File: config.mk
export PLATFORM = asap7
export DESIGN_NAME = prog_loader_flat
export DESIGN_NICKNAME = d
export VERILOG_FILES = /design/src/rtl/prog_loader_pkg.sv /design/src/rtl/prog_loader_if.sv /design/src/rtl/prog_loader_csum.sv /design/src/rtl/prog_loader.sv /design/src/flat_wrapper.sv
export SDC_FILE = /design/constraint.sdc
export NUM_CORES = 1
export LEC_CHECK = 0
export BUFFER_PORTS_ARGS = -buffer_cell BUFx2_ASAP7_75t_R
export CAP_MARGIN = 20
export CORE_ASPECT_RATIO = 1.25
export CORE_MARGIN = 1
export CORE_UTILIZATION = 50
export CORNER = TC
export CTS_CLUSTER_SIZE = 25
export DETAILED_ROUTE_END_ITERATION = 6
export PLACE_DENSITY = 0.7
export SLEW_MARGIN = 20
export SYNTH_ARGS = -nofsm -noshare
export SYNTH_HDL_FRONTEND = slang
export SYNTH_SLANG_ARGS = --single-unit
File: constraint.sdc
# times in ps, capacitances in fF
create_clock -name clk -period 530 [get_ports clk]
set_clock_uncertainty 20 [all_clocks]
set_input_delay 26.5 -clock clk [delete_from_list [all_inputs] [get_ports clk]]
set_output_delay 26.5 -clock clk [all_outputs]
set_load 0.5 [all_outputs]
File: src/rtl/prog_loader_pkg.sv
// prog_loader_pkg: shared state encoding, error codes and default widths
// for the runtime program loader of the 8-bit accumulator CPU.
package prog_loader_pkg;

    localparam int ADDR_W_DEF = 4;
    localparam int DATA_W_DEF = 8;

    typedef enum logic [2:0] {
        IDLE,
        HDR,
        DATA,
        CSUM,
        DONE,
        ERR
    } state_t;

    localparam logic [1:0] ERR_NONE    = 2'b00;
    localparam logic [1:0] ERR_CSUM    = 2'b01;
    localparam logic [1:0] ERR_TIMEOUT = 2'b10;

endpackage

File: src/rtl/prog_loader_if.sv
// prog_loader_if: byte-stream valid/ready handshake feeding the loader.
// master drives bytes, slave (the loader) returns in_ready.
interface prog_loader_if
    import prog_loader_pkg::*;
#(
    parameter int DATA_W = DATA_W_DEF
);

    logic              in_valid;
    logic [DATA_W-1:0] in_data;
    logic              in_ready;

    modport master (
        output in_valid,
        output in_data,
        input  in_ready
    );

    modport slave (
        input  in_valid,
        input  in_data,
        output in_ready
    );

endinterface

File: src/rtl/prog_loader_csum.sv
// prog_loader_csum: modulo-2^W running sum with clear and add enable.
// zero_nx tells whether the sum would be zero once din is added.
module prog_loader_csum
    import prog_loader_pkg::*;
#(
    parameter int W = DATA_W_DEF
) (
    input  logic         clk,
    input  logic         rst,
    input  logic         clr,
    input  logic         add_en,
    input  logic [W-1:0] din,
    output logic         zero_nx
);

    logic [W-1:0] acc;
    logic [W-1:0] sum;

    assign sum     = acc + din;
    assign zero_nx = (sum == '0);

    always_ff @(posedge clk) begin
        if (rst || clr) begin
            acc <= '0;
        end else if (add_en) begin
            acc <= sum;
        end
    end

endmodule

File: src/rtl/prog_loader.sv
// prog_loader: streams a header/data/checksum packet into program memory
// and releases the CPU. Optional idle timeout: PROG_LOADER_TIMEOUT_EN.
module prog_loader
    import prog_loader_pkg::*;
#(
    parameter int ADDR_W      = ADDR_W_DEF,
    parameter int DATA_W      = DATA_W_DEF,
    parameter int START_ADDR  = 0,
    parameter int TIMEOUT_CYC = 255
) (
    input  logic              clk,
    input  logic              rst,
    input  logic              start,
    prog_loader_if.slave      stream,
    output logic              mem_we,
    output logic [ADDR_W-1:0] mem_addr,
    output logic [DATA_W-1:0] mem_wdata,
    output logic [ADDR_W-1:0] pc_init,
    output logic              cpu_run,
    output logic              busy,
    output logic              load_err,
    output logic [1:0]        err_code
);

    if (TIMEOUT_CYC < 1) begin : g_bad_cfg
        $error("prog_loader: TIMEOUT_CYC must be at least 1");
    end

    state_t            state;
    logic [3:0]        cnt;
    logic [3:0]        cnt_last;
    logic [ADDR_W-1:0] pc_shadow;
    logic              in_ready_q;
    logic              xfer;
    logic              start_ok;
    logic              timeout;
    logic              zero_nx;

    assign stream.in_ready = in_ready_q;
    assign busy            = in_ready_q;
    assign xfer            = stream.in_valid && in_ready_q;
    assign start_ok        = start &&
                             (state == IDLE || state == DONE || state == ERR);

    prog_loader_csum #(
        .W(DATA_W)
    ) u_csum (
        .clk    (clk),
        .rst    (rst),
        .clr    (start_ok),
        .add_en (xfer),
        .din    (stream.in_data),
        .zero_nx(zero_nx)
    );

`ifdef PROG_LOADER_TIMEOUT_EN
    localparam int IDLE_W = $clog2(TIMEOUT_CYC + 1);

    logic [IDLE_W-1:0] idle_cnt;

    // Fires on the edge where the idle count would reach TIMEOUT_CYC.
    assign timeout = in_ready_q && !xfer &&
                     (idle_cnt == IDLE_W'(TIMEOUT_CYC - 1));

    always_ff @(posedge clk) begin
        if (rst || !in_ready_q || xfer || timeout) begin
            idle_cnt <= '0;
        end else begin
            idle_cnt <= idle_cnt + 1'b1;
        end
    end
`else
    assign timeout = 1'b0;
`endif

    always_ff @(posedge clk) begin
        if (rst) begin
            state      <= IDLE;
            in_ready_q <= 1'b0;
            mem_we     <= 1'b0;
            mem_addr   <= '0;
            mem_wdata  <= '0;
            pc_init    <= '0;
            cpu_run    <= 1'b0;
            load_err   <= 1'b0;
            err_code   <= ERR_NONE;
            cnt        <= '0;
            cnt_last   <= '0;
            pc_shadow  <= '0;
        end else begin
            mem_we <= 1'b0;
            if (start_ok) begin
                state      <= HDR;
                in_ready_q <= 1'b1;
                cpu_run    <= 1'b0;
                pc_init    <= '0;
                load_err   <= 1'b0;
                err_code   <= ERR_NONE;
                cnt        <= '0;
            end else if (timeout) begin
                state      <= ERR;
                in_ready_q <= 1'b0;
                load_err   <= 1'b1;
                err_code   <= ERR_TIMEOUT;
            end else if (xfer) begin
                unique case (state)
                    HDR: begin
                        cnt_last  <= stream.in_data[3:0];
                        pc_shadow <= ADDR_W'(stream.in_data[7:4]);
                        cnt       <= '0;
                        state     <= DATA;
                    end
                    DATA: begin
                        // Address wraps naturally at the memory depth.
                        mem_we    <= 1'b1;
                        mem_addr  <= ADDR_W'(START_ADDR) + ADDR_W'(cnt);
                        mem_wdata <= stream.in_data;
                        cnt       <= cnt + 1'b1;
                        if (cnt == cnt_last) begin
                            state <= CSUM;
                        end
                    end
                    CSUM: begin
                        in_ready_q <= 1'b0;
                        if (zero_nx) begin
                            state   <= DONE;
                            pc_init <= pc_shadow;
                            cpu_run <= 1'b1;
                        end else begin
                            state    <= ERR;
                            load_err <= 1'b1;
                            err_code <= ERR_CSUM;
                        end
                    end
                    default: begin
                    end
                endcase
            end
        end
    end

endmodule

File: src/flat_wrapper.sv
// flat-port wrapper written by rule: the top's interface ports become plain ports
module prog_loader_flat import prog_loader_pkg::*;
#(
    parameter int ADDR_W      = ADDR_W_DEF,
    parameter int DATA_W      = DATA_W_DEF,
    parameter int START_ADDR  = 0,
    parameter int TIMEOUT_CYC = 255
)
  (clk, rst, start, mem_we, mem_addr, mem_wdata, pc_init, cpu_run, busy, load_err, err_code, stream_in_valid, stream_in_data, stream_in_ready);
  prog_loader_if #(.DATA_W(DATA_W)) stream_i ();
  input  logic clk;
  input  logic rst;
  input  logic start;
  output logic mem_we;
  output logic [ADDR_W-1:0] mem_addr;
  output logic [DATA_W-1:0] mem_wdata;
  output logic [ADDR_W-1:0] pc_init;
  output logic cpu_run;
  output logic busy;
  output logic load_err;
  output logic [1:0] err_code;
  input wire logic [$bits(stream_i.in_valid)-1:0] stream_in_valid;
  input wire logic [$bits(stream_i.in_data)-1:0] stream_in_data;
  output wire logic [$bits(stream_i.in_ready)-1:0] stream_in_ready;
  assign stream_i.in_valid = stream_in_valid;
  assign stream_i.in_data = stream_in_data;
  assign stream_in_ready = stream_i.in_ready;
  prog_loader #(.ADDR_W(ADDR_W), .DATA_W(DATA_W), .START_ADDR(START_ADDR), .TIMEOUT_CYC(TIMEOUT_CYC)) u_core (.clk(clk), .rst(rst), .start(start), .stream(stream_i), .mem_we(mem_we), .mem_addr(mem_addr), .mem_wdata(mem_wdata), .pc_init(pc_init), .cpu_run(cpu_run), .busy(busy), .load_err(load_err), .err_code(err_code));
endmodule
File: asap7_excerpts/config.mk
# From asap7/config.mk (excerpt)
# A value set with ?= is a default, which the design's own settings replace.
export DONT_USE_CELLS          = *x1p*_ASAP7* *xp*_ASAP7*
export DONT_USE_CELLS          += SDF* ICG*
export IO_PLACER_H             ?= M4
export IO_PLACER_V             ?= M5
export MIN_ROUTING_LAYER       ?= M2
export MIN_CLK_ROUTING_LAYER   ?= M4
export MAX_ROUTING_LAYER       ?= M7
File: asap7_excerpts/tech.lef
# From asap7/lef/asap7_tech_1x_201209.lef (excerpt)
LAYER M2
  TYPE ROUTING ;
  DIRECTION HORIZONTAL ;
  WIDTH 0.018 ;
  PITCH 0.045 0.036 ;
END M2
LAYER M3
  TYPE ROUTING ;
  DIRECTION VERTICAL ;
  PITCH 0.036 ;
  WIDTH 0.018 ;
END M3
LAYER M4
  TYPE ROUTING ;
  DIRECTION HORIZONTAL ;
  PITCH 0.048 ;
  WIDTH 0.024 ;
END M4
LAYER M5
  TYPE ROUTING ;
  DIRECTION VERTICAL ;
  PITCH 0.048 ;
  WIDTH 0.024 ;
END M5
LAYER M6
  TYPE ROUTING ;
  DIRECTION HORIZONTAL ;
  PITCH 0.064 ;
  WIDTH 0.032 ;
END M6
LAYER M7
  TYPE ROUTING ;
  DIRECTION VERTICAL ;
  PITCH 0.064 ;
  WIDTH 0.032 ;
  TYPE ROUTING ;
  DIRECTION VERTICAL ;
END M7
# From asap7/lef/asap7sc7p5t_28_R_1x_220121a.lef (excerpt)
SITE asap7sc7p5t
  CLASS CORE ;
  SIZE 0.054 BY 0.270 ;
END asap7sc7p5t
File: asap7_excerpts/setRC.tcl
# From asap7/setRC.tcl (excerpt)
# kohm/um and fF/um, for estimates until the routed wires are extracted.
set_layer_rc -layer M2 -resistance 4.62311E-02 -capacitance 1.84542E-01
set_layer_rc -layer M3 -resistance 3.63251E-02 -capacitance 1.53955E-01
set_layer_rc -layer M4 -resistance 2.03083E-02 -capacitance 1.89434E-01
set_layer_rc -layer M5 -resistance 1.93005E-02 -capacitance 1.71593E-01
set_layer_rc -layer M6 -resistance 1.18619E-02 -capacitance 1.76146E-01
set_layer_rc -layer M7 -resistance 1.25311E-02 -capacitance 1.47030E-01
set_wire_rc -signal -resistance 3.23151E-02 -capacitance 1.73323E-01
set_wire_rc -clock -resistance 5.13971E-02 -capacitance 1.44549E-01
File: asap7_excerpts/cells.lib
/* Parts of the Liberty data used for synthesis and timing (excerpt, values as in the source).
   Cells: for some kinds of gate, the type with the most total area after synthesis (run 1). It also
   covers part of the worst setup path after layout (run 1). Some of that path's arcs have their
   delay table, with only the index points near the path's slews and loads. Of an arc's conditions,
   only those that set its delay on the path are kept. Further tables are examples, with their first
   few index points only. Units and nominal conditions, the same in each file, are given once. Other
   cells, attributes and tables are omitted. */
/* asap7/lib/NLDM/asap7sc7p5t_AO_RVT_TT_nldm_211120.lib.gz */
library (asap7sc7p5t_AO_RVT_TT_nldm_211120) {
  delay_model : table_lookup;
  capacitive_load_unit (1,ff);
  leakage_power_unit : "1pW";
  time_unit : "1ps";
  voltage_unit : "1V";
  nom_temperature : 25;
  nom_voltage : 0.7;
  operating_conditions (PVT_0P7V_25C) {
    process : 1;
    temperature : 25;
    voltage : 0.7;
  }
  lu_table_template (delay_template_7x7_x1) {
    variable_1 : input_net_transition;
    variable_2 : total_output_net_capacitance;
  }
  cell (AOI211x1_ASAP7_75t_R) {
    area : 0.17496;
    pin (Y) {
      direction : output;
      function : "(!A1 * !B * !C) + (!A2 * !B * !C)";
      timing () {
        related_pin : "B";
        timing_sense : negative_unate;
        timing_type : combinational;
        when : "(!A1 * A2 * !C)";
        cell_rise (delay_template_7x7_x1) {
          index_1 ("5, 10, 20");
          index_2 ("1.44, 2.88");
          values ( \
            "17.1978, 25.5818", \
            "18.4741, 26.8964", \
            "21.0094, 29.4314" \
          );
        }
      }
    }
    pin (A1) {
      direction : input;
      capacitance : 0.821352;
    }
    pin (A2) {
      direction : input;
      capacitance : 0.905058;
    }
    pin (B) {
      direction : input;
      capacitance : 0.880672;
    }
    pin (C) {
      direction : input;
      capacitance : 0.96419;
    }
  }
}
/* asap7/lib/NLDM/asap7sc7p5t_OA_RVT_TT_nldm_211120.lib.gz */
library (asap7sc7p5t_OA_RVT_TT_nldm_211120) {
  lu_table_template (delay_template_7x7_x1) {
    variable_1 : input_net_transition;
    variable_2 : total_output_net_capacitance;
  }
  power_lut_template (power_template_7x7_x1) {
    variable_1 : input_transition_time;
    variable_2 : total_output_net_capacitance;
  }
  cell (OA211x2_ASAP7_75t_R) {
    area : 0.11664;
    leakage_power () {
      value : 158.446;
    }
    pin (Y) {
      direction : output;
      function : "(A1 * B * C) + (A2 * B * C)";
      timing () {
        related_pin : "A2";
        timing_sense : positive_unate;
        timing_type : combinational;
        cell_rise (delay_template_7x7_x1) {
          index_1 ("10, 20, 40");
          index_2 ("1.44, 2.88, 5.76");
          values ( \
            "26.9436, 31.0814, 37.9788", \
            "29.9906, 34.1595, 41.0495", \
            "35.6082, 39.7212, 46.6285" \
          );
        }
      }
      internal_power () {
        related_pin : "C";
        when : "(!A1 * A2 * B)";
        rise_power (power_template_7x7_x1) {
          index_1 ("5, 10");
          index_2 ("1.44, 2.88, 5.76");
          values ( \
            "0.182451, 0.188444, 0.196101", \
            "0.18054, 0.186668, 0.194851" \
          );
        }
      }
    }
    pin (A1) {
      direction : input;
      capacitance : 0.488092;
    }
    pin (A2) {
      direction : input;
      capacitance : 0.516908;
    }
    pin (B) {
      direction : input;
      capacitance : 0.393812;
    }
    pin (C) {
      direction : input;
      capacitance : 0.404454;
    }
  }
}
/* asap7/lib/NLDM/asap7sc7p5t_SEQ_RVT_TT_nldm_220123.lib */
library (asap7sc7p5t_SEQ_RVT_TT_nldm_220123) {
  lu_table_template (delay_template_7x7) {
    variable_1 : input_net_transition;
    variable_2 : total_output_net_capacitance;
  }
  power_lut_template (passive_power_template_7x1) {
    variable_1 : input_transition_time;
  }
  cell (DFFHQNx1_ASAP7_75t_R) {
    area : 0.2916;
    leakage_power () {
      value : 229.737;
    }
    pin (QN) {
      direction : output;
      function : "IQN";
      timing () {
        related_pin : "CLK";
        timing_sense : non_unate;
        timing_type : rising_edge;
        cell_rise (delay_template_7x7) {
          index_1 ("40, 80, 160");
          index_2 ("1.44, 2.88, 5.76");
          values ( \
            "62.1524, 70.0953, 83.3979", \
            "69.5804, 77.5282, 90.8352", \
            "79.7006, 87.6505, 100.964" \
          );
        }
      }
    }
    pin (CLK) {
      direction : input;
      capacitance : 0.474736;
      internal_power () {
        when : "(!D * !QN)";
        fall_power (passive_power_template_7x1) {
          index_1 ("5, 10");
          values ( \
            "0.573837, 0.570405" \
          );
        }
      }
    }
    pin (D) {
      direction : input;
      capacitance : 0.558822;
    }
    ff (IQN,IQNN) {
      clocked_on : "CLK";
      next_state : "!D";
    }
  }
}
/* asap7/lib/NLDM/asap7sc7p5t_SIMPLE_RVT_TT_nldm_211120.lib.gz */
library (asap7sc7p5t_SIMPLE_RVT_TT_nldm_211120) {
  lu_table_template (delay_template_7x7_x1) {
    variable_1 : input_net_transition;
    variable_2 : total_output_net_capacitance;
  }
  cell (FAx1_ASAP7_75t_R) {
    area : 0.20412;
    pin (CON) {
      direction : output;
      function : "(!A * !B) + (!A * !CI) + (!B * !CI)";
      timing () {
        related_pin : "CI";
        timing_sense : negative_unate;
        timing_type : combinational;
        when : "(A * !B)";
        cell_fall (delay_template_7x7_x1) {
          index_1 ("10, 20, 40");
          index_2 ("2.88, 5.76, 11.52");
          values ( \
            "28.4641, 45.1133, 78.242", \
            "31.6901, 48.2413, 81.5051", \
            "38.1638, 54.9147, 88.1026" \
          );
        }
      }
    }
    pin (SN) {
      direction : output;
      function : "(A * B * !CI) + (A * !B * CI) + (!A * B * CI) + (!A * !B * !CI)";
    }
    pin (A) {
      direction : input;
      capacitance : 1.82696;
    }
    pin (B) {
      direction : input;
      capacitance : 1.99671;
    }
    pin (CI) {
      direction : input;
      capacitance : 1.49446;
    }
  }
  cell (NAND2x1_ASAP7_75t_R) {
    area : 0.08748;
    leakage_power () {
      value : 91.2355;
    }
    pin (Y) {
      direction : output;
      function : "(!A) + (!B)";
    }
    pin (A) {
      direction : input;
      capacitance : 0.990183;
    }
    pin (B) {
      direction : input;
      capacitance : 0.990331;
    }
  }
  cell (NOR2x1_ASAP7_75t_R) {
    area : 0.08748;
    pin (Y) {
      direction : output;
      function : "(!A * !B)";
      timing () {
        related_pin : "A";
        timing_sense : negative_unate;
        timing_type : combinational;
        cell_rise (delay_template_7x7_x1) {
          index_1 ("10, 20, 40");
          index_2 ("0.72, 1.44");
          values ( \
            "11.0345, 13.9278", \
            "13.4771, 16.6966", \
            "16.7342, 20.6124" \
          );
        }
      }
    }
    pin (A) {
      direction : input;
      capacitance : 1.00136;
    }
    pin (B) {
      direction : input;
      capacitance : 1.01718;
    }
  }
  cell (OR2x2_ASAP7_75t_R) {
    area : 0.08748;
    pin (Y) {
      direction : output;
      function : "(A) + (B)";
      timing () {
        related_pin : "A";
        timing_sense : positive_unate;
        timing_type : combinational;
        cell_rise (delay_template_7x7_x1) {
          index_1 ("40, 80");
          index_2 ("1.44, 2.88");
          values ( \
            "29.8404, 33.2585", \
            "38.0545, 41.5903" \
          );
        }
      }
    }
    pin (A) {
      direction : input;
      capacitance : 0.506717;
    }
    pin (B) {
      direction : input;
      capacitance : 0.520764;
    }
  }
  cell (XNOR2x2_ASAP7_75t_R) {
    area : 0.16038;
    pin (Y) {
      direction : output;
      function : "(A * B) + (!A * !B)";
      timing () {
        related_pin : "B";
        timing_sense : negative_unate;
        timing_type : combinational;
        when : "!A";
        cell_fall (delay_template_7x7_x1) {
          index_1 ("5, 10, 20");
          index_2 ("1.44, 2.88, 5.76");
          values ( \
            "34.1295, 37.7838, 43.7251", \
            "35.6131, 39.2336, 45.1802", \
            "38.2382, 41.883, 47.8217" \
          );
        }
      }
    }
    pin (A) {
      direction : input;
      capacitance : 0.972655;
    }
    pin (B) {
      direction : input;
      capacitance : 0.940348;
    }
  }
}
## Yosys cells after proc, flatten, opt, wreduce, memory -nomap -nowiden

Index checks and enable logic that the tools add are counted.

- Add/subtract/negate cells: 2
- Multiply operators: 0
- Div/mod/pow operators: 0
- Order comparisons: 0
- Equality and inequality tests: 7
- Shift operators: 0
- Multiplexer cells: 10
- Bitwise gates (word level): 3
- Reduce and logical (&&, ||, !) cells: 20

Operators with widths:

| kind | number |
|---|---|
| 3-bit AND reduction | 5 |
| 3-bit one-hot mux with 3 select lines | 1 |
| 8-bit adder | 1 |
| 8-bit zero test | 1 |
| 4-bit one-hot mux with 2 select lines | 1 |
| 3-bit by 2-bit equality test with 1-bit output, second input constant | 2 |
| 3-bit equality test, second input constant | 2 |
| 1-bit two-way mux | 6 |
| 3-bit two-way mux | 2 |
| 2-bit nonzero test | 3 |
| 4-bit by 1-bit adder with 4-bit output, second input constant | 1 |
| 4-bit equality test | 1 |
| 2-bit AND reduction | 2 |
| 4-bit nonzero test | 1 |
| 3-bit by 1-bit equality test with 1-bit output, second input constant | 1 |
| 3-bit zero test | 1 |
| 1-bit logical OR | 3 |
| 3-bit by 2-bit inequality test with 1-bit output, second input constant | 1 |
| 1-bit inverter | 3 |
| 3-bit OR reduction | 1 |
| 1-bit logical AND | 2 |
| 2-bit OR reduction | 1 |

- Register bits: 43
- Bits in latches: 0
- Bits in writable memories: 0
- Memory bits (read-only): 0
- Input bits: 12
- Memories kept: 0

## Depth between registers and ports, before layout

Gate-level depths: netlist (run 1).

- Depth after elaboration: 6
- Depth in mapped cells: 11
- Depth with buffers taken out: 10

## By module

Synthesis (run 1) repeated with hierarchy kept, for this count alone.

- Cells, all modules: 266
- Area total of the unflattened synthesis: 34.263 um2

Modules (own cells, without submodules):

| module | instances | cells each | area each (um2) | sequential area each (um2) |
|---|---|---|---|---|
| prog_loader | 1 | 171 | 22.978 | 10.206 |
| prog_loader_csum | 1 | 95 | 11.285 | 2.333 |

## Worst setup path after synthesis (run 1)

OpenSTA, ideal clock, no wires.

- Path kind: reg2reg
- From: reg u_core.u_csum.acc[0]
- To: reg u_core.pc_init[0]
- Setup time: 6.8 ps
- Arrival time: 368.8 ps
- Data required time: 503.2 ps
- Path slack: 134.4 ps
- Stages on the path, launching flop included: 11
- Buffers on the path: 1
- Cells stage by stage: DFFHQNx1 OR2x2 BUFx2 FAx1 XOR2x2 XNOR2x2 AOI211x1 OAI21x1 AO211x2 OR5x1 OA211x2

- Cells in the longest elaborated chain, start to end: 3

RTL lines:

| what | RTL line | RTL |
|---|---|---|
| from (decl) | prog_loader_csum.sv:16 | `logic [W-1:0] acc;` |
| from (signal assigned) | prog_loader_csum.sv:26 | `acc <= sum;` |
| 8-bit adder | prog_loader_csum.sv:19 | `assign sum = acc + din;` |
| 8-bit zero test | prog_loader_csum.sv:20 | `assign zero_nx = (sum == '0);` |
| 3-bit AND reduction (no source line) | -- |  |
| to (signal assigned) | prog_loader.sv:127 | `pc_init <= pc_shadow;` |
| to (decl) | prog_loader.sv:18 | `output logic [ADDR_W-1:0] pc_init,` |

Every way passes these cells.
A chain may end at the register's enable or synchronous reset.

## Final worst setup path (run 1)

- From: reg u_core.u_csum.acc[0]
- To: reg u_core.pc_init[2]

The elaborated chain is that of the path after synthesis.

## Cells and area after synthesis (run 1), for the excerpt's cell types

Cells by type:

| cell | number | area (um2) |
|---|---|---|
| DFFHQNx1 | 43 | 12.539 |
| OA211x2 | 31 | 3.616 |
| NAND2x1 | 21 | 1.837 |
| XNOR2x2 | 9 | 1.443 |
| AOI211x1 | 4 | 0.700 |
| OR2x2 | 4 | 0.350 |
| NOR2x1 | 3 | 0.262 |
| FAx1 | 1 | 0.204 |
| other types (28) | 151 | 13.122 |
| all cells | 267 | 34.073 |

## Cell delays on the worst setup path of the routed design (run 1)

Extracted parasitics: loads include the wires, and delays are computed at the effective capacitance, not at the whole load.

- Path kind: reg2reg
- Clock arrival at the launching flip-flop: 56.3 ps

Arc by arc:

| cell | arc | edge in and out | wire delay to the input (ps) | slew at the input (ps) | fanout | output load (fF) | arc delay (ps) |
|---|---|---|---|---|---|---|---|
| DFFHQNx1 | CLK to QN | rise to rise | 0.0 | 41.1 | 5 | 4.01 | 75.4 |
| OR2x2 | A to Y | rise to rise | 0.1 | 47.8 | 2 | 2.41 | 33.7 |
| FAx1 | CI to CON | rise to fall | 0.1 | 16.1 | 3 | 2.98 | 30.9 |
| XOR2x2 | B to Y | fall to rise | 0.3 | 54.4 | 3 | 2.66 | 49.8 |
| XNOR2x2 | B to Y | rise to fall | 0.2 | 19.0 | 1 | 1.00 | 36.8 |
| AOI211x1 | B to Y | fall to rise | 0.1 | 11.3 | 1 | 1.45 | 18.8 |
| OAI21x1 | B to Y | rise to fall | 0.1 | 36.8 | 2 | 2.34 | 22.0 |
| NOR2x1 | A to Y | fall to rise | 0.3 | 25.7 | 2 | 1.26 | 16.9 |
| AND5x1 | E to Y | rise to rise | 0.1 | 17.4 | 5 | 3.21 | 52.3 |
| OA211x2 | A2 to Y | rise to rise | 0.2 | 37.7 | 1 | 0.71 | 32.9 |

- Arrival time: 427.3 ps
- Data required time: 554.9 ps
- Path slack: 127.5 ps

==> results of run 1 <==
## cell usage in the layout, fill, tap and decap left out, types with 2 or more instances in the layout
cell      instances
AO32x1            2
OA21x2            6
AOI21x1           4
BUFx2            55
OR2x2             4
AND4x1            3
OR4x1             3
XOR2x2            9
OR3x1             8
INVx1            41
AND3x1            7
BUFx4f            2
OAI21x1           4
XNOR2x2           9
OA211x2          31
AND2x2           13
NOR2x1            3
OR5x1             4
AOI211x1          4
MAJx2             3
DFFHQNx1         43
AO21x1           17
BUFx3             2
NAND2x1          21
## metrics by stage
step                total power, mW  cell area, um^2  hold slack, ps  utilization [%]  instances
floorplan                     0.129             34.1            2.19                -        267
finish                        0.199             39.6            2.44             60.5        377
global placement              0.133             37.3            29.5             57.0        352
detailed placement            0.134             37.3            29.9             57.0        352
CTS                           0.199             39.6            1.64             60.5        377
global route                  0.203             39.6           0.623             60.5        377
## power by group through the flow
| stage | Combinational [mW] | Clock [mW] | Sequential (mW) |
|---|---|---|---|
| 5_1_grt | 0.0327 | 0.0706 | 0.100 |
| 3_3_place_gp | 0.0289 | 0 | 0.104 |
| 4_1_cts | 0.0310 | 0.0682 | 0.100 |
| 3_5_place_dp | 0.0290 | 0 | 0.104 |
| 6_report | 0.0310 | 0.0678 | 0.100 |
| 2_1_floorplan | 0.0248 | 0 | 0.104 |
## state kept, by name (all words and copies together), names as in the netlist, 3 cells and up
signal,flops
u_core.mem_wdata,8
u_core.u_csum.acc,8
u_core.cnt,4
u_core.cnt_last,4
u_core.mem_addr,4
u_core.pc_init,4
u_core.pc_shadow,4
u_core.state,3
## logic make-up (layout without fill, tap and decap cells)
family,Yosys count,in the layout,synth area share [%]
AO/OA/AOI/OAI,74,74,25.1
XOR/XNOR,18,18,8.47
adder cells (fa/ha/maj),4,4,1.75
buffers and inverters,59,103,9.37
flip-flops,43,43,36.8
other,1,1,0.128
AND/OR/NAND/NOR,68,68,18.4
## worst paths after layout
kind	slack, ps	endpoint	from
worst min-delay path	2	u_core.load_err	rst
worst min register to register	30	u_core.load_err	u_core.load_err
worst max-delay path	128	u_core.pc_init[2]	u_core.u_csum.acc[0]
worst max register to register	128	u_core.pc_init[2]	u_core.u_csum.acc[0]
## layout make-up
type	count	area (um^2)
Fill cell	375	25.8
Clock buffer	8	1.04
Inverter	43	1.94
Timing Repair Buffer	52	3.82
Tap cell	66	1.92
Sequential cell	43	12.5
Multi-Input combinational cell	164	18.3
Tie cell	1	0.0437
## worst max-delay path, delay by kind of cell (launching register included)
kind / cells / cell delay, ps
AOI/OAI and AO/OA: 3 / 74
DFF: 1 / 75
and+or+nand+nor: 3 / 103
adders and majority gates: 1 / 31
xor gates and xnor gates: 2 / 87
## layer usage
layer | global-route usage [%] | vias up | share of wire [%]
M6 | 0 | 0 | 0
M7 | 0 | - | 0
M2 | 15.3 | 1282 | 40
M3 | 15.8 | 100 | 50
M1 | - | 991 | -
M4 | 2.41 | 20 | 7.0
M5 | 2.13 | 0 | 2.5
==> qor.txt, run 1 <==
M4 routed WL: 43 um
Synth-to-Final Area Change: 16.2%
Total via count after detailed routing: 2393
Share of cells above drive strength 1: 44.7%
Reg2reg path depth: 9
Root buffer cell: BUFx2
M3 WL: 304 um
Least-Margin Pin Slew: 121 ps
P_int: 0.148 mW
Worst-Skew Late Latency: 57 ps
Clock Path Buffers: 2
Initial Util: 52.1%
WL M2: 246 um
Sequential power share: 50.3%
Critical-path cell list: OR2x2 -> FAx1 -> XOR2x2 -> XNOR2x2 -> AOI211x1 -> OAI21x1 -> NOR2x1 -> AND5x1 -> OA211x2
Row Count: 33
Worst Path Arrival: 427 ps
DRT Pass-1 Iters: 3
Fmax: 2.48 GHz
Number of diodes: 0
Final #Nets: 323
Post-synth top area share: 36.8%
Clock slew at reported path FFs: 41 ps
Clk network pwr share: 34.1%
Resize count post-CTS: 0
Ports: 35
Final Max Slew Viols: 0
CP max stage delay: 75 ps
Die W: 9.38 um
Relative slew slack: 62.2%
IO Port Bufs: 33
Max_cap viols: 0
Synth cell types: 36
Status: finished clean
Power density over the cells: 5020 mW/mm^2
Critical Path RT: 555 ps
CTS Hold Bufs: 17
Most frequent cells after synthesis: DFFHQNx1, INVx1, OA211x2
Hold Path Stages: 4
Final RePlAce weighted congestion: 0.545
Wire per inst: 1.62 um
DRC Markers: 0
Crit end category: flop
Top post-synthesis cells by area: DFFHQNx1, OA211x2, NAND2x1
Comb power frac: 15.6%
RSZ-0062 raised after global routing: no
Post-Syn Area: 34.1 um^2
Post-synthesis sequential area ratio: 36.8%
Total nets after synthesis: 280
Fin crit period: 402 ps
Static Leak: 36.5 nW
First-pass GRT wire length: 999 um
Core ar.: 65.4 um^2
Pre-CTS setup slack: 134 ps
DIE AREA: 105 um^2
Vias per Instance: 6.35
Post-synth ARST share: 0%
Setup bufs post-CTS: 0
Total CTS buffers: 5
Drt initial violations: 31
Yosys warnings: 1
Detailed Place HPWL: 431 um
Sw frac: 25.5%
Die height: 11.2 um
Total grt overflow: 0
Setup CP Type: flop to flop
Area leader, netlist: DFFHQNx1
CP startpoint kind: flop
CTS tree: built
Worst hold path type: input pin to flop
GRT Util Overall: 7.36%
Count leader, synth: DFFHQNx1
Worst-path maximum fanout: 5
Setup slack after layout: 128 ps
CTS sink cnt: 43
Final setup fails: 0
H-tree depth: 2
NetSw: 0.0506 mW
Final WL: 610 um
Final hold vios: 0
Period utilization: 75.9%
Syn Area/Cell: 0.128 um^2
Yosys reg bits: 43
Largest net degree at the start of global routing: 22
Setup TNS: 0 ps
Peak supply drop: 1.63 mV
Post-synth top flop: DFFHQNx1
Synth Instances: 267
Antenna Violating Nets Remaining: 0
Slowest CP cell: DFFHQNx1
Vias in the first global route: 2291
(Power assumes the default switching activity.)
==> run 2, diff against run 1 <==
Settings changed: ABC_AREA from default to 1.
Clock period 530 ps to 380 ps, I/O delays scaled along.
==> qor.txt, run 2 <==
Root buffer cell: BUFx2
Static Leak: 40.8 nW (+12%)
Final non-filler cell total: 428 (+14%)
Pwr Total: 0.292 mW (+47%)
Fmax: 2.84 GHz (+14%)
IO Port Bufs: 33 (unchanged)
Clk network pwr share: 33.8% (-0.3 points)
Comb power frac: 18.5% (+2.9 points)
Post-synth ARST share: 0% (unchanged)
Share of cells above drive strength 1: 42.7% (-2.0 points)
CTS tree: built
Vias in the first global route: 2480 (+8.2%)
Max_cap viols: 0 (unchanged)
Setup bufs post-CTS: 0 (unchanged)
DRC Markers: 0 (unchanged)
Period utilization: 92.6% (+17 points)
Post-synth top flop: DFFHQNx1
CTS sink cnt: 43 (unchanged)
Synth cell types: 31 (-14%)
Worst-Skew Late Latency: 57 ps (about the same)
Synth Instances: 302 (+13%)
Yosys reg bits: 43 (unchanged)
Worst Path Arrival: 372 ps (-56 ps)
Commonest cells after routing, fill and taps aside: BUFx2, INVx1, DFFHQNx1, OA21x2, NAND2x1
Number of diodes: 0 (unchanged)
Antenna Violating Nets Remaining: 0 (unchanged)
Post-synthesis sequential area ratio: 33.7% (-3.1 points)
Sw frac: 27.0% (+1.5 points)
Critical Path Source: u_core.u_csum.acc[0]
Delay-heaviest family, CP: simple AND/OR/NAND/NOR gates
Most frequent cells after synthesis: INVx1, DFFHQNx1, OA21x2
DRT Pass-1 Iters: 3 (unchanged)
Most common cell after layout, fill and taps aside: BUFx2
Setup TNS: 0 ps (unchanged)
Reg-to-Reg Start: u_core.u_csum.acc[0]
Detailed Place HPWL: 530 um (+23%)
P_int: 0.213 mW (+44%)
Critical-path cell list: INVx1 -> NAND2x1 -> FAx1 -> NOR2x1 -> NAND2x2 -> AOI21x1 -> NAND2x1 -> NOR2x2 -> NAND2x2 -> OAI21x1 -> AOI21x1
Ports: 35 (unchanged)
Final WL: 678 um (+11%)
Post-placement cell count: 399 (+13%)
Final hold vios: 0 (unchanged)
Total grt overflow: 0 (unchanged)
M3 WL: 372 um (+22%)
M4 Usage GRT: 1.90% (-0.51 points)
Final setup fails: 0 (unchanged)
M2 Usage GRT: 15.1% (-0.15 points)
Slowest CP cell: FAx1
Worst hold path type: input pin to flop
Fillers: 416 (+11%)
Top post-synthesis cells by area: DFFHQNx1, OA21x2, INVx1
CP max stage delay: 65 ps (-10 ps)
Worst-path maximum fanout: 6 (+1)
Worst R2R End: u_core.pc_init[2]
Crit end category: flop
Relative slew slack: 62.8% (+0.55 points)
CP startpoint kind: flop
Post-Syn Area: 37.2 um^2 (+9.3%)
H-tree depth: 2 (unchanged)
Largest net degree at the start of global routing: 18 (-18%)
Total nets after synthesis: 315 (+13%)
Clock Path Buffers: 2 (unchanged)
Syn Area/Cell: 0.123 um^2 (-3.4%)
First-pass GRT wire length: 1.13 mm (+13%)
Initial Util: 51.4% (-0.68 points)
Core ar.: 72.5 um^2 (+11%)
Final RePlAce weighted congestion: 0.560 (+2.7%)
Synth-to-Final Area Change: 17.3%
NetSw: 0.0790 mW (+56%)
GRT Util Overall: 7.71% (+0.34 points)
M4 routed WL: 26 um (-40%)
Post-synth top area share: 33.7% (-3.1 points)
RSZ-0062 raised after global routing: no
WL M2: 262 um (+6.5%)
Hold WS: 2.61 ps (+0.164 ps)
Wire per inst: 1.58 um (-2.1%)
Resize count post-CTS: 0 (unchanged)
Total CTS buffers: 5 (unchanged)
M3 usage: 17.8% (+2.1 points)
Clock slew at reported path FFs: 41 ps (about the same)
CTS Hold Bufs: 21 (+4)
Critical path depth: 11 (+2)
Yosys warnings: 1 (unchanged)
Count leader, synth: INVx1
Status: finished clean
Drt initial violations: 19 (-39%)
Least-Margin Pin Slew: 119 ps (-1.75 ps)
Power density over the cells: 6690 mW/mm^2 (+33%)
Grt peak-use layer: M3
Biggest regs: u_core.mem_wdata x8, u_core.u_csum.acc x8
Area leader, netlist: DFFHQNx1
Die W: 9.72 um (+3.6%)
Final Max Slew Viols: 0 (unchanged)
DIE AREA: 113 um^2 (+7.4%)
Vias per Instance: 5.86 (-7.7%)
Critical Path RT: 400 ps (-155 ps)
Total via count after detailed routing: 2508 (+4.8%)
Die height: 11.6 um (+3.7%)
Setup CP Type: flop to flop
Row Count: 35 (+6.1%)
CP Capture Point: u_core.pc_init[2]
Sequential power share: 47.7% (-2.6 points)
Reg2reg path depth: 11 (+2)
Fin crit period: 352 ps (-50.7 ps)
Peak supply drop: 2.59 mV (+59%)
Final #Nets: 370 (+15%)
Internal reg-to-reg setup slack: 28 ps (-99 ps)
Worst path buffer plus inverter count: 1 (+1)
-- run 2: cell count changes in the layout (fill, tap and decap cells not counted), sizes merged, moves of 6 or more --
cell / before / now
AOI21: 4 / 18
OA211: 31 / 9
BUF: 60 / 67
AO21: 17 / 11
INV: 43 / 63
NOR2: 3 / 24
OA21: 6 / 37
OR3: 8 / 1
OAI21: 4 / 13
-- run 2: kinds of logic (layout without fill, tap and decap cells) --
family / after synthesis / after routing / synth area share, %
buffers and inverters: 74 / 130 / 10.6
AO/OA/AOI/OAI: 93 / 93 / 27.3
flip-flops: 43 / 43 / 33.7
AND/OR/NAND/NOR: 70 / 70 / 19.0
other: 1 / 1 / 0.117
adder cells (fa/ha/maj): 1 / 1 / 0.548
XOR/XNOR: 20 / 20 / 8.73
-- run 2: cell type report --
type	count	area (um^2)	area share [%]
clock buffers	8	1.08	2.47
inverters	63	2.89	6.61
multi-input cells	184	20.7	47.4
flip-flops and latches	43	12.5	28.7
well taps	70	2.04	4.67
tie cells	1	0.0437	0.100
repair buffers	59	4.37	10.0
-- run 2: how the worst min path moves through the flow --
stage / cells past startpoint / from / to
floorplan: 2 / rst / u_core.cnt_last[0]
global placement: 2 / stream_in_data[7] / u_core.pc_shadow[3]
detailed placement: 2 / stream_in_data[7] / u_core.pc_shadow[3]
CTS: 5 / stream_in_data[1] / u_core.cnt_last[1]
global route: 4 / stream_in_data[1] / u_core.mem_wdata[1]
finish: 5 / stream_in_data[1] / u_core.cnt_last[1]
-- run 2: worst register-to-register path: cells and delay by family (launching register included) --
family	cells	stage delay (ps)
compound gates	3	43
fa+ha+maj	1	65
buf+inv	1	20
flops	1	61
simple gates	6	127
-- run 2: per-layer routing --
metal	part of all wire, %	vias up
M1	-	1053
M2	39	1360
M3	55	68
M4	3.8	27
M5	2.5	0
M6	0	0
M7	0	-
-- run 2: through the flow --
stage          util [%]  worst slack, ps  area, um^2
6_report           60.3             28.2        43.7
3_5_place_dp       56.7             31.6        41.1
3_3_place_gp       56.7             37.3        41.1
4_1_cts            60.3             28.6        43.7
2_1_floorplan         -             31.5        37.2
5_1_grt            60.3             13.4        43.7
-- run 2: power groups by stage --
stage / Sequential, mW / Clock [mW] / Combinational (mW)
2_1_floorplan: 0.145 / 0 / 0.0432
3_3_place_gp: 0.146 / 0 / 0.0503
3_5_place_dp: 0.146 / 0 / 0.0506
4_1_cts: 0.140 / 0.0993 / 0.0541
5_1_grt: 0.140 / 0.103 / 0.0565
6_report: 0.140 / 0.0988 / 0.0540
==> run 3, diff against run 2 <==
Settings changed: BUFFER_PORTS_ARGS -buffer_cell BUFx2_ASAP7_75t_R to -buffer_cell BUFx4_ASAP7_75t_R, PLACE_DENSITY 0.7 to 0.72.
Clock period 380 ps to 285 ps, I/O delays scaled along.
==> qor.txt, run 3 (same netlist as run 2, synthesis figures left out) <==
Final non-filler cell total: 449 (+4.9%)
DRT Pass-1 Iters: 3 (unchanged)
Status: finished with violations
Hold WS: 2.17 ps (-0.436 ps)
Clock Path Buffers: 2 (unchanged)
Hold Path Stages: 5 (unchanged)
Fin crit period: 338 ps (-13.6 ps)
Setup slack after layout: -53.2 ps (-81.4 ps)
Share of cells above drive strength 1: 46.7% (+4.0 points)
Setup bufs post-CTS: 0 (unchanged)
Pwr Total: 0.368 mW (+26%)
Antenna Violating Nets Remaining: 0 (unchanged)
Root buffer cell: BUFx2
Core ar.: 72.5 um^2 (unchanged)
Final setup fails: 7 (+7)
Ports: 35 (unchanged)
DRC Markers: 0 (unchanged)
Row Count: 35 (unchanged)
DIE AREA: 113 um^2 (unchanged)
Synth-to-Final Area Change: 24.2%
Largest net degree at the start of global routing: 18 (unchanged)
Setup CP Type: flop to flop
Final hold vios: 0 (unchanged)
Worst Path Arrival: 363 ps (-9 ps)
IO Port Bufs: 33 (unchanged)
GRT Util Overall: 7.53% (-0.18 points)
Number of diodes: 0 (unchanged)
Fmax: 2.96 GHz (+4.0%)
Max_cap viols: 0 (unchanged)
Final Max Slew Viols: 0 (unchanged)
H-tree depth: 2 (unchanged)
Period utilization: 119% (+26 points)
Failing checks: negative setup slack
Peak supply drop: 2.24 mV (-13%)
Total via count after detailed routing: 2601 (+3.7%)
Least-Margin Pin Slew: 114 ps (-4.89 ps)
Die height: 11.6 um (unchanged)
Reg2reg path depth: 12 (+1)
Total grt overflow: 0 (unchanged)
CTS sink cnt: 43 (unchanged)
Biggest regs: u_core.mem_wdata x8, u_core.u_csum.acc x8
Detailed Place HPWL: 521 um (-1.7%)
Final #Nets: 391 (+5.7%)
Post-placement cell count: 422 (+5.8%)
Relative slew slack: 64.3% (+1.5 points)
Power density over the cells: 7950 mW/mm^2 (+19%)
Die W: 9.72 um (unchanged)
Vias in the first global route: 2534 (+2.2%)
Pre-CTS setup slack: -49.9 ps (-81.4 ps)
Crit end category: flop
Setup TNS: -350 ps (-350 ps)
Final WL: 667 um (-1.6%)
Vias per Instance: 5.79 (-1.1%)
RSZ-0062 raised after global routing: yes
Drt initial violations: 53 (+34)
CP startpoint kind: flop
Critical Path RT: 310 ps (-90 ps)
Final RePlAce weighted congestion: 0.533 (-4.8%)
Worst-Skew Late Latency: 57 ps (about the same)
Static Leak: 46.1 nW (+13%)
First-pass GRT wire length: 1.11 mm (-1.5%)
Total CTS buffers: 5 (unchanged)
Most common cell after layout, fill and taps aside: INVx1
Wire per inst: 1.49 um (-6.2%)
Clock slew at reported path FFs: 45 ps (+4 ps)
Initial Util: 51.4% (unchanged)
Commonest cells after routing, fill and taps aside: INVx1, DFFHQNx1, OA21x2, BUFx4, BUFx3
Worst-path maximum fanout: 5 (-1)
Worst hold path type: input pin to flop
CTS tree: built
run 3: cell count changes in the layout (fill, tap and decap cells not counted), sizes merged:
| cell | change |
|---|---|
| BUF | +19 |
| INV | +2 |
run 3: area by class of cell:
type | count | area, um^2
tie cells | 1 | 0.0437
fillers | 428 | 26.2
multi-input cells | 184 | 20.7
inverters | 63 | 2.93
flip-flops and latches | 43 | 12.5
clock inverters | 2 | 0.175
repair buffers | 80 | 7.26
clock buffers | 6 | 0.569
well taps | 70 | 2.04
run 3: critical path, cell delays in order (launching register included):
cell and delay (ps):
DFFHQNx1 65, INVx2 12, NAND2x1 15, FAx1 65, NOR2x1 25, NAND2x2 20
INVx2 9, OAI21x1 10, NOR2x2 15, NAND2x2 13, NOR2x2 21, NOR2x1 13
OA21x2 22
run 3: through the flow:
step                      util [%]  area, um^2
after floorplan                  -        37.3
after global placement        60.9        44.1
after detailed placement      60.9        44.1
after CTS                     63.7        46.2
after global routing          63.8        46.3
final                         63.8        46.3
run 3: per-layer routing:
| layer | part of all wire [%] | wire length [um] | vias to the layer above | track usage, % |
|---|---|---|---|---|
| M5 | 3.4 | 23 | 0 | 2.41 |
| M2 | 39 | 262 | 1385 | 15.4 |
| M7 | 0 | 0 | - | 0 |
| M6 | 0 | 0 | 0 | 0 |
| M1 | - | - | 1094 | - |
| M3 | 52 | 349 | 100 | 16.6 |
| M4 | 4.8 | 32 | 22 | 1.90 |
run 3: worst paths after layout:
| check | from | to | slack, ps |
|---|---|---|---|
| setup / recovery | u_core.u_csum.acc[0] | u_core.load_err | -53 |
| hold / removal | rst | u_core.cnt_last[0] | 2 |
| setup reg to reg | u_core.u_csum.acc[0] | u_core.load_err | -53 |
| hold reg to reg | u_core.cnt_last[0] | u_core.cnt_last[0] | 33 |
run 3: what timing repair did:
item,4_1_cts,5_1_grt
endpoints found under the hold margin,18,1
hold buffers,18,1
endpoints found under the setup margin,9,9
gates resized for setup,1,1
pin swaps,2,1
run 3: where the power goes:
| group | switching [mW] | total [mW] | internal (mW) |
|---|---|---|---|
| clock network | 0.0630 | 0.0995 | 0.0364 |
| logic | 0.0427 | 0.0827 | 0.0399 |
| registers | 0.00295 | 0.185 | 0.182 |
| total | 0.109 | 0.368 | 0.259 |
